--- config.mk ---
export PLATFORM = ihp-sg13g2
export DESIGN_NAME = hazard_unit_flat
export DESIGN_NICKNAME = d
export VERILOG_FILES = /design/src/rtl/hazard_unit_if.sv /design/src/rtl/hazard_unit.sv /design/src/flat_wrapper.sv
export SDC_FILE = /design/constraint.sdc
export NUM_CORES = 1
export LEC_CHECK = 0
export BUFFER_PORTS_ARGS = -buffer_cell sg13g2_buf_2
export CORE_MARGIN = 18
export CORE_UTILIZATION = 45
export CTS_CLUSTER_SIZE = 5
export DETAILED_ROUTE_END_ITERATION = 8
export PLACE_DENSITY_LB_ADDON = 0.12
export SKIP_CTS_REPAIR_TIMING = 1
export SLEW_MARGIN = 15
export SYNTH_ARGS = -nofsm -noshare
export SYNTH_HDL_FRONTEND = slang
export SYNTH_SLANG_ARGS = --single-unit
--- constraint.sdc ---
create_clock -name clock_in -period 2.51 [get_ports clock_in]
set_input_delay 0.1255 -clock clock_in [delete_from_list [all_inputs] [get_ports clock_in]]
set_output_delay 0.1255 -clock clock_in [all_outputs]
set_load 0.01 [all_outputs]
--- src/rtl/hazard_unit_if.sv ---
// Hazard unit bus: groups the IF/WB/flush inputs and the ID/stall/pending outputs.
// The master modport is the pipeline side; the slave modport is the hazard unit.
//   if_*    : IF-stage instruction (valid, sources ra/rb, destination rd, rd write, load)
//   wb_*    : returning load data (valid, destination register)
//   flush   : pipeline flush request
//   id_*    : ID-stage destination register and its valid flag
//   stall   : hold IF and bubble ID (combinational)
//   pending : pending-load bitmap, bit n = register xn
//   state   : FSM state, 0 = RUN, 1 = STALL
interface hazard_unit_if;
  logic        hzd_if_valid_in;
  logic [4:0]  hzd_if_ra_addr_in;
  logic [4:0]  hzd_if_rb_addr_in;
  logic [4:0]  hzd_if_rd_addr_in;
  logic        hzd_if_rd_we_in;
  logic        hzd_if_load_in;
  logic        hzd_wb_valid_in;
  logic [4:0]  hzd_wb_rd_addr_in;
  logic        hzd_flush_in;
  logic [4:0]  hzd_id_rd_addr_out;
  logic        hzd_id_rd_we_out;
  logic        hzd_stall_out;
  logic [31:0] hzd_pending_out;
  logic        hzd_state_out;

  modport master (
    output hzd_if_valid_in, hzd_if_ra_addr_in, hzd_if_rb_addr_in, hzd_if_rd_addr_in,
           hzd_if_rd_we_in, hzd_if_load_in, hzd_wb_valid_in, hzd_wb_rd_addr_in, hzd_flush_in,
    input  hzd_id_rd_addr_out, hzd_id_rd_we_out, hzd_stall_out, hzd_pending_out, hzd_state_out
  );

  modport slave (
    input  hzd_if_valid_in, hzd_if_ra_addr_in, hzd_if_rb_addr_in, hzd_if_rd_addr_in,
           hzd_if_rd_we_in, hzd_if_load_in, hzd_wb_valid_in, hzd_wb_rd_addr_in, hzd_flush_in,
    output hzd_id_rd_addr_out, hzd_id_rd_we_out, hzd_stall_out, hzd_pending_out, hzd_state_out
  );
endinterface

--- src/rtl/hazard_unit.sv ---
// Load-use hazard unit. Tracks registers with loads in flight, stalls an IF instruction
// that reads one of them, and drives the ID-stage destination register (bubble on stall,
// flush or non-writing instruction).
// Ports:
//   clock_in  : clock, rising edge
//   reset_in  : asynchronous active-low reset
//   hzd       : hazard_unit_if.slave bus (see rtl/hazard_unit_if.sv)
//   hzd_stall_count_out : saturating count of stalled cycles (only with HZD_STALL_COUNTER_EN)
// Optional feature macro: HZD_STALL_COUNTER_EN.
module hazard_unit (
  input logic          clock_in,
  input logic          reset_in,
  hazard_unit_if.slave hzd
`ifdef HZD_STALL_COUNTER_EN
  ,
  output logic [15:0]  hzd_stall_count_out
`endif
);

  typedef enum logic [0:0] {StRun = 1'b0, StStall = 1'b1} state_e;

  state_e      state_q, state_d;
  logic [31:0] pending_q, pending_d;
  logic [4:0]  id_rd_q, id_rd_d;
  logic        id_we_q, id_we_d;
  logic        ra_hit, rb_hit, stall, accept;

  // A load returning this very cycle resolves the dependency, so it does not stall.
  always_comb begin
    ra_hit = (hzd.hzd_if_ra_addr_in != 5'd0) && pending_q[hzd.hzd_if_ra_addr_in] &&
             !(hzd.hzd_wb_valid_in && (hzd.hzd_wb_rd_addr_in == hzd.hzd_if_ra_addr_in));
    rb_hit = (hzd.hzd_if_rb_addr_in != 5'd0) && pending_q[hzd.hzd_if_rb_addr_in] &&
             !(hzd.hzd_wb_valid_in && (hzd.hzd_wb_rd_addr_in == hzd.hzd_if_rb_addr_in));
    stall  = hzd.hzd_if_valid_in && !hzd.hzd_flush_in && (ra_hit || rb_hit);
    accept = hzd.hzd_if_valid_in && !stall && !hzd.hzd_flush_in;
  end

  always_comb begin
    id_rd_d = 5'd0;
    id_we_d = 1'b0;
    if (accept && hzd.hzd_if_rd_we_in && (hzd.hzd_if_rd_addr_in != 5'd0)) begin
      id_rd_d = hzd.hzd_if_rd_addr_in;
      id_we_d = 1'b1;
    end

    // Clear first so a newer load to the same register wins.
    pending_d = pending_q;
    if (hzd.hzd_wb_valid_in) begin
      pending_d[hzd.hzd_wb_rd_addr_in] = 1'b0;
    end
    if (accept && hzd.hzd_if_load_in && hzd.hzd_if_rd_we_in &&
        (hzd.hzd_if_rd_addr_in != 5'd0)) begin
      pending_d[hzd.hzd_if_rd_addr_in] = 1'b1;
    end
    pending_d[0] = 1'b0;

    // stall already excludes flush, so flush always lands in StRun.
    state_d = stall ? StStall : StRun;
  end

  always_ff @(posedge clock_in or negedge reset_in) begin
    if (!reset_in) begin
      state_q   <= StRun;
      pending_q <= 32'd0;
      id_rd_q   <= 5'd0;
      id_we_q   <= 1'b0;
    end else begin
      state_q   <= state_d;
      pending_q <= pending_d;
      id_rd_q   <= id_rd_d;
      id_we_q   <= id_we_d;
    end
  end

  assign hzd.hzd_id_rd_addr_out = id_rd_q;
  assign hzd.hzd_id_rd_we_out   = id_we_q;
  assign hzd.hzd_stall_out      = stall;
  assign hzd.hzd_pending_out    = pending_q;
  assign hzd.hzd_state_out      = (state_q == StStall);

`ifdef HZD_STALL_COUNTER_EN
  logic [15:0] stall_cnt_q;

  always_ff @(posedge clock_in or negedge reset_in) begin
    if (!reset_in) begin
      stall_cnt_q <= 16'd0;
    end else if (stall && (stall_cnt_q != 16'hFFFF)) begin
      stall_cnt_q <= stall_cnt_q + 16'd1;
    end
  end

  assign hzd_stall_count_out = stall_cnt_q;
`endif

endmodule

--- src/flat_wrapper.sv ---
// flat-port wrapper written by rule: the top's interface ports become plain ports
module hazard_unit_flat 
  (clock_in, reset_in, hzd_hzd_if_valid_in, hzd_hzd_if_ra_addr_in, hzd_hzd_if_rb_addr_in, hzd_hzd_if_rd_addr_in, hzd_hzd_if_rd_we_in, hzd_hzd_if_load_in, hzd_hzd_wb_valid_in, hzd_hzd_wb_rd_addr_in, hzd_hzd_flush_in, hzd_hzd_id_rd_addr_out, hzd_hzd_id_rd_we_out, hzd_hzd_stall_out, hzd_hzd_pending_out, hzd_hzd_state_out);
  hazard_unit_if hzd_i ();
  input logic clock_in;
  input logic reset_in;
  input wire logic [$bits(hzd_i.hzd_if_valid_in)-1:0] hzd_hzd_if_valid_in;
  input wire logic [$bits(hzd_i.hzd_if_ra_addr_in)-1:0] hzd_hzd_if_ra_addr_in;
  input wire logic [$bits(hzd_i.hzd_if_rb_addr_in)-1:0] hzd_hzd_if_rb_addr_in;
  input wire logic [$bits(hzd_i.hzd_if_rd_addr_in)-1:0] hzd_hzd_if_rd_addr_in;
  input wire logic [$bits(hzd_i.hzd_if_rd_we_in)-1:0] hzd_hzd_if_rd_we_in;
  input wire logic [$bits(hzd_i.hzd_if_load_in)-1:0] hzd_hzd_if_load_in;
  input wire logic [$bits(hzd_i.hzd_wb_valid_in)-1:0] hzd_hzd_wb_valid_in;
  input wire logic [$bits(hzd_i.hzd_wb_rd_addr_in)-1:0] hzd_hzd_wb_rd_addr_in;
  input wire logic [$bits(hzd_i.hzd_flush_in)-1:0] hzd_hzd_flush_in;
  output wire logic [$bits(hzd_i.hzd_id_rd_addr_out)-1:0] hzd_hzd_id_rd_addr_out;
  output wire logic [$bits(hzd_i.hzd_id_rd_we_out)-1:0] hzd_hzd_id_rd_we_out;
  output wire logic [$bits(hzd_i.hzd_stall_out)-1:0] hzd_hzd_stall_out;
  output wire logic [$bits(hzd_i.hzd_pending_out)-1:0] hzd_hzd_pending_out;
  output wire logic [$bits(hzd_i.hzd_state_out)-1:0] hzd_hzd_state_out;
  assign hzd_i.hzd_if_valid_in = hzd_hzd_if_valid_in;
  assign hzd_i.hzd_if_ra_addr_in = hzd_hzd_if_ra_addr_in;
  assign hzd_i.hzd_if_rb_addr_in = hzd_hzd_if_rb_addr_in;
  assign hzd_i.hzd_if_rd_addr_in = hzd_hzd_if_rd_addr_in;
  assign hzd_i.hzd_if_rd_we_in = hzd_hzd_if_rd_we_in;
  assign hzd_i.hzd_if_load_in = hzd_hzd_if_load_in;
  assign hzd_i.hzd_wb_valid_in = hzd_hzd_wb_valid_in;
  assign hzd_i.hzd_wb_rd_addr_in = hzd_hzd_wb_rd_addr_in;
  assign hzd_i.hzd_flush_in = hzd_hzd_flush_in;
  assign hzd_hzd_id_rd_addr_out = hzd_i.hzd_id_rd_addr_out;
  assign hzd_hzd_id_rd_we_out = hzd_i.hzd_id_rd_we_out;
  assign hzd_hzd_stall_out = hzd_i.hzd_stall_out;
  assign hzd_hzd_pending_out = hzd_i.hzd_pending_out;
  assign hzd_hzd_state_out = hzd_i.hzd_state_out;
  hazard_unit u_core (.clock_in(clock_in), .reset_in(reset_in), .hzd(hzd_i));
endmodule
* Yosys cells after proc, flatten, opt, wreduce, memory -nomap -nowiden
Cells that the tools add are included.
Cells by class: bitwise gates (word level) 3, muxes and demuxes 13, equality and inequality tests 2, $lt $le $gt $ge 6, reduce and logical (&&, ||, !) cells 25
Operator list (number):
- 32-bit two-way mux | 2
- 32-bit AND | 1
- 32-bit NOT | 1
- 32-bit OR | 1
- 5-bit by 6-bit less-than comparator with 1-bit output, second input constant | 4
- 1-bit logical AND | 17
- 5-bit nonzero test | 3
- 1-bit binary-select mux with 5-bit select | 2
- 1-bit demux with 5-bit select | 2
- 5-bit equality test | 2
- 5-bit by 1-bit >= comparator with 1-bit output, second input constant | 2
- 1-bit two-way mux | 6
- 5-bit two-way mux | 1
- 1-bit zero test | 4
- 1-bit logical OR | 1
Storage, ports and cells: word-level logic and storage cells 53, bits of input ports 27, output and inout port bits 40, register bits after elaboration 38

* Depth between registers and ports, before layout
depth after elaboration 13, mapped depth 10, gate-level depth less buffers 6

* Least setup slack after synthesis
OpenSTA, ideal clock, no wires.
path kind input to register, start point in hzd_hzd_if_rb_addr_in[0], end point reg u_core.state_q (netlist: u_core.hzd.hzd_state_out), arrival time 1.159 ns, required time 2.383 ns, stages on the path 9, library setup time 0.127 ns, path slack 1.224 ns, path buffers 3, cell sequence buf_4 > mux4_1 > mux2_1 > and2_1 > o21ai_1 > nand4_1 > buf_4 > buf_8 > and2_1
On the way: longest elaborated chain between the ends 7, elaborated cells on any way between the ends 11, classes of those cells eq/ne (1); mux (3); reduce/logical (7)
RTL lines:
- from (decl) | line flat_wrapper.sv:9 | input wire logic [$bits(hzd_i.hzd_if_rb_addr_in)-1:0] hzd_hzd_if_rb_addr_in;
- 1-bit binary-select mux with 5-bit select or 5-bit equality test (tied branches) | line hazard_unit.sv:32, hazard_unit.sv:33
- 1-bit two-way mux (not written as such) or 1-bit logical AND (tied branches) | line hazard_unit.sv:32, hazard_unit.sv:33
- 1-bit logical AND or 1-bit zero test (tied branches) | line hazard_unit.sv:32, hazard_unit.sv:33
- 1-bit logical AND (*) | line hazard_unit.sv:32 | rb_hit = (hzd.hzd_if_rb_addr_in != 5'd0) && pending_q[hzd.hzd_if_rb_addr_in] &&
- 1-bit logical OR (*) | line hazard_unit.sv:34 | stall = hzd.hzd_if_valid_in && !hzd.hzd_flush_in && (ra_hit || rb_hit);
- 1-bit logical AND (*) | line hazard_unit.sv:34
- via hzd_hzd_stall_out | line flat_wrapper.sv:18 | output wire logic [$bits(hzd_i.hzd_stall_out)-1:0] hzd_hzd_stall_out;
- 1-bit two-way mux (*) | line hazard_unit.sv:58 | state_d = stall ? StStall : StRun;
- to (signal assigned) | line hazard_unit.sv:63 | state_q <= StRun;
- to (signal assigned) | line hazard_unit.sv:68 | state_q <= state_d;
- to (decl) | line hazard_unit.sv:22 | state_e state_q, state_d;
Mark *: on every way through the listed nets, which the timed path passes. The rest lies on a longest branch. The select of a mux whose other input is x is not followed.

* Worst setup path in the final report
start point in hzd_hzd_if_rb_addr_in[2], end point out hzd_hzd_stall_out
On the way: longest elaborated chain between the ends 6, elaborated cells on any way between the ends 10, classes of those cells eq/ne (1); mux (2); reduce/logical (7)
RTL lines (line):
- 1-bit binary-select mux with 5-bit select or 5-bit equality test (tied branches) | hazard_unit.sv:32, hazard_unit.sv:33
- 1-bit two-way mux (not written as such) or 1-bit logical AND (tied branches) | hazard_unit.sv:32, hazard_unit.sv:33
- 1-bit logical AND or 1-bit zero test (tied branches) | hazard_unit.sv:32, hazard_unit.sv:33
- 1-bit logical AND (*) | hazard_unit.sv:32
- 1-bit logical OR (*) | hazard_unit.sv:34
- 1-bit logical AND (*) | hazard_unit.sv:34
- to (decl) | flat_wrapper.sv:18
Every way passes the cells marked *; elsewhere a longest branch is shown, timed or not. The select of a mux whose other input is x is not followed.

==> flow_summary.yaml <==
run_status:
  run_status: "complete, no violations"
routing:
  wire_per_inst_um: 29.97
  ant_nets: 0
  drcViolationCount: 0
  finalWirelength_um: 11270
  drt_iter0_drc: 157
  drt_pre_antenna_iters: 4
  viasPerCell: 6.673
  vias: 2509
global_routing:
  grt_pass1_wl_um: 17470
  track_usage: 0.08064
  grt_util_metal2: 0.2040
  antenna_found_initial: 0
  grt_max_degree: 9
  grt.overflow.total: 0
  top_usage_layer: "Metal2"
  gr-usage-metal4: 0.001206
  grt_pass1_vias: 2628
  use_metal3: 0.1269
clock_tree:
  cts_buffer_depth: 2
  clk_latency_ns: 0.23
  htreeDepth: 3
  cts.root.buffer_cell: "buf_4"
  clk_pin_slew_ns: 0.04
  cts_tree: "built"
  clkSinkCount: 38
  cts-buffers-inserted: 9
sta:
  fin_skew_ns: 0.004225
  max_freq_ghz: 0.5335
  drv_fanout: 0
  finalHoldViolations: 0
  finalCritPeriodShare: 0.7468
  rsz0062_at_grt: "no"
  worst_slew_pin_slew_ns: 0.3803
  maxSlewViolCount: 0
  finalWorstSetupSlack_ns: 0.6355
  tns_ns: 0
  slew_headroom: 0.8483
  layout_min_cycle_time_ns: 1.874
  whs_ns: 0.09406
  setup_violations: 0
worst_setup_path:
  arrival_ns: 1.75
  crit_fanout: 8
  r2r_end: "u_core.hzd.hzd_id_rd_addr_out[1]"
  start_kind: "input pin"
  crit_required_ns: 2.38
  endpoint_kind: "output pin"
  r2r_start: "u_core.hzd.hzd_pending_out[15]"
  crit_type: "in2out"
  r2r_cells: 7
  regToRegSetupSlack_ns: 0.96
placement:
  pre_cts_ws_ns: 0.6209
  place_congestion: 0.5098
  hpwl_um: 9213
  dp.cells: 365
  io_buffers: 65
die:
  n_tap_cell: 0
  chipWidth_um: 139.5
  rows: 27
  coreArea_um2: 10530
  dieArea_um2: 19450
  ios: 67
  die_h_um: 139.5
  start_util: 0.4574
pwr:
  p_leak_nw: 337.4
  ir_drop_uv: 1347
  power.density_nw_per_um2: 249.6
cells_and_area:
  n_antenna_cell: 0
  area_growth_pct: 11.83
  layout-drive-gt1-share: 0.2128
  nets: 403
  fin_cells: 376
synthesis:
  ys_seq_area_frac: 0.3864
  yosysTopAreaCell: "dfrbpq_1"
  synth_area_um2: 4817
  synthCells: 301
  synth_seq_cells: 38
  synth_fp_nets: 328
  ys_warn_count: 1
  synth.avg_cell_area_um2: 16.00
  yosysTopAreaCellShare: 0.3864
  synth_area_leaders: "dfrbpq_1 (39%), o21ai_1 (13%), mux4_1 (7.9%)"
  netlist-cell-type-count: 30
worst_hold_path:
  holdPathStages: 3
  min_path_type: "in2reg"
  min-delay-start: "hzd_hzd_flush_in"
  whs_endpoint: "u_core.hzd.hzd_state_out"
job:
  drv_cap: 0
[layout make-up]
cell class	count	area, um^2
clock buffers	9	130.6
fillers	652	5146
flip-flops and latches	38	1862
repair buffers	91	778.4
inverters	8	43.55
multi-input cells	227	2555
clock inverters	2	10.89
tie cells	1	7.258
[power by group]
part | switching [W] | total [W] | internal (W)
Combinational | 0.000109 | 0.000197 | 0.0000878
Clock | 0.000134 | 0.000268 | 0.000134
Sequential | 0.0000220 | 0.000879 | 0.000857
Total | 0.000266 | 0.00134 | 0.00108
[per-stage QoR]
stage / area (um^2) / util / total power (W)
2_1_floorplan: 4817 / - / 0.001017
3_3_place_gp: 5245 / 0.4980 / 0.001085
3_5_place_dp: 5245 / 0.4980 / 0.001086
4_1_cts: 5387 / 0.5115 / 0.001351
5_1_grt: 5387 / 0.5115 / 0.001393
6_report: 5387 / 0.5115 / 0.001344
[state kept, by name, indices dropped and copies added, names as in the netlist]
register	count
u_core.hzd.hzd_id_rd_addr_out	5
u_core.hzd.hzd_id_rd_we_out	1
u_core.hzd.hzd_pending_out	31
u_core.hzd.hzd_state_out	1
[per-layer routing]
layer | share of wire | wire length (um) | up-vias
Metal4 | 0.026 | 296 | 2
Metal5 | 0.00035 | 4 | -
Metal1 | - | - | 1267
Metal3 | 0.44 | 5000 | 60
Metal2 | 0.53 | 5967 | 1180
[how the worst max path moves through the flow]
stage / startpoint / endpoint / slack, ns
finish: hzd_hzd_if_rb_addr_in[2] / hzd_hzd_stall_out / 0.64
global route: hzd_hzd_if_rb_addr_in[2] / hzd_hzd_stall_out / 0.48
CTS: hzd_hzd_if_rb_addr_in[2] / hzd_hzd_stall_out / 0.62
detailed placement: hzd_hzd_if_rb_addr_in[2] / hzd_hzd_stall_out / 0.62
global placement: hzd_hzd_if_rb_addr_in[2] / hzd_hzd_stall_out / 0.66
floorplan: hzd_hzd_if_rb_addr_in[0] / u_core.hzd.hzd_state_out / 1.22
[worst max-delay path, cell delays in order]
cell     delay (ns)
buf_2          0.10
buf_1          0.19
mux4_1         0.27
mux2_1         0.12
and2_1         0.08
o21ai_1        0.17
nand4_1        0.26
buf_1          0.24
and2_1         0.12
buf_2          0.08
[cells in the mapped netlist]
| master | number |
|---|---|
| a21oi_1 | 1 |
| a221oi_1 | 2 |
| and2_1 | 3 |
| and3_1 | 2 |
| and4_1 | 1 |
| buf_1 | 12 |
| buf_16 | 1 |
| buf_2 | 4 |
| buf_4 | 6 |
| buf_8 | 4 |
| dfrbpq_1 | 38 |
| inv_1 | 8 |
| mux2_1 | 13 |
| mux4_1 | 10 |
| nand2_1 | 15 |
| nand2_2 | 1 |
| nand2b_1 | 5 |
| nand3_1 | 33 |
| nand3b_1 | 5 |
| nand4_1 | 10 |
| nor2_1 | 26 |
| nor2b_1 | 7 |
| nor3_1 | 4 |
| nor3_2 | 5 |
| nor4_1 | 5 |
| o21ai_1 | 67 |
| or2_1 | 2 |
| tielo | 1 |
| xnor2_1 | 2 |
| xor2_1 | 8 |
[kinds of logic (layout without fill, tap and decap cells)]
logic type,after synthesis,after routing,share of synthesized area
AND/OR/NAND/NOR,124,124,0.2380
AO/OA/AOI/OAI,70,70,0.1341
flip-flops,38,38,0.3864
buffers and inverters,35,110,0.08173
multiplexers,23,23,0.1281
XOR/XNOR,10,10,0.03013
other,1,1,0.001507
[cell usage in the layout, fill, tap and decap left out]
cell       n
a21oi_1    1
a221oi_1   2
and2_1     3
and3_1     2
and4_1     1
buf_1     26
buf_2     65
buf_4      9
dfrbpq_1  38
inv_1     10
mux2_1    13
mux4_1    10
nand2_1   15
nand2_2    1
nand2b_1   5
nand3_1   33
nand3b_1   5
nand4_1   10
nor2_1    26
nor2b_1    7
nor3_1     4
nor3_2     5
nor4_1     5
o21ai_1   67
or2_1      2
tielo      1
xnor2_1    2
xor2_1     8
Note: power is estimated with default switching activity, not from simulation.
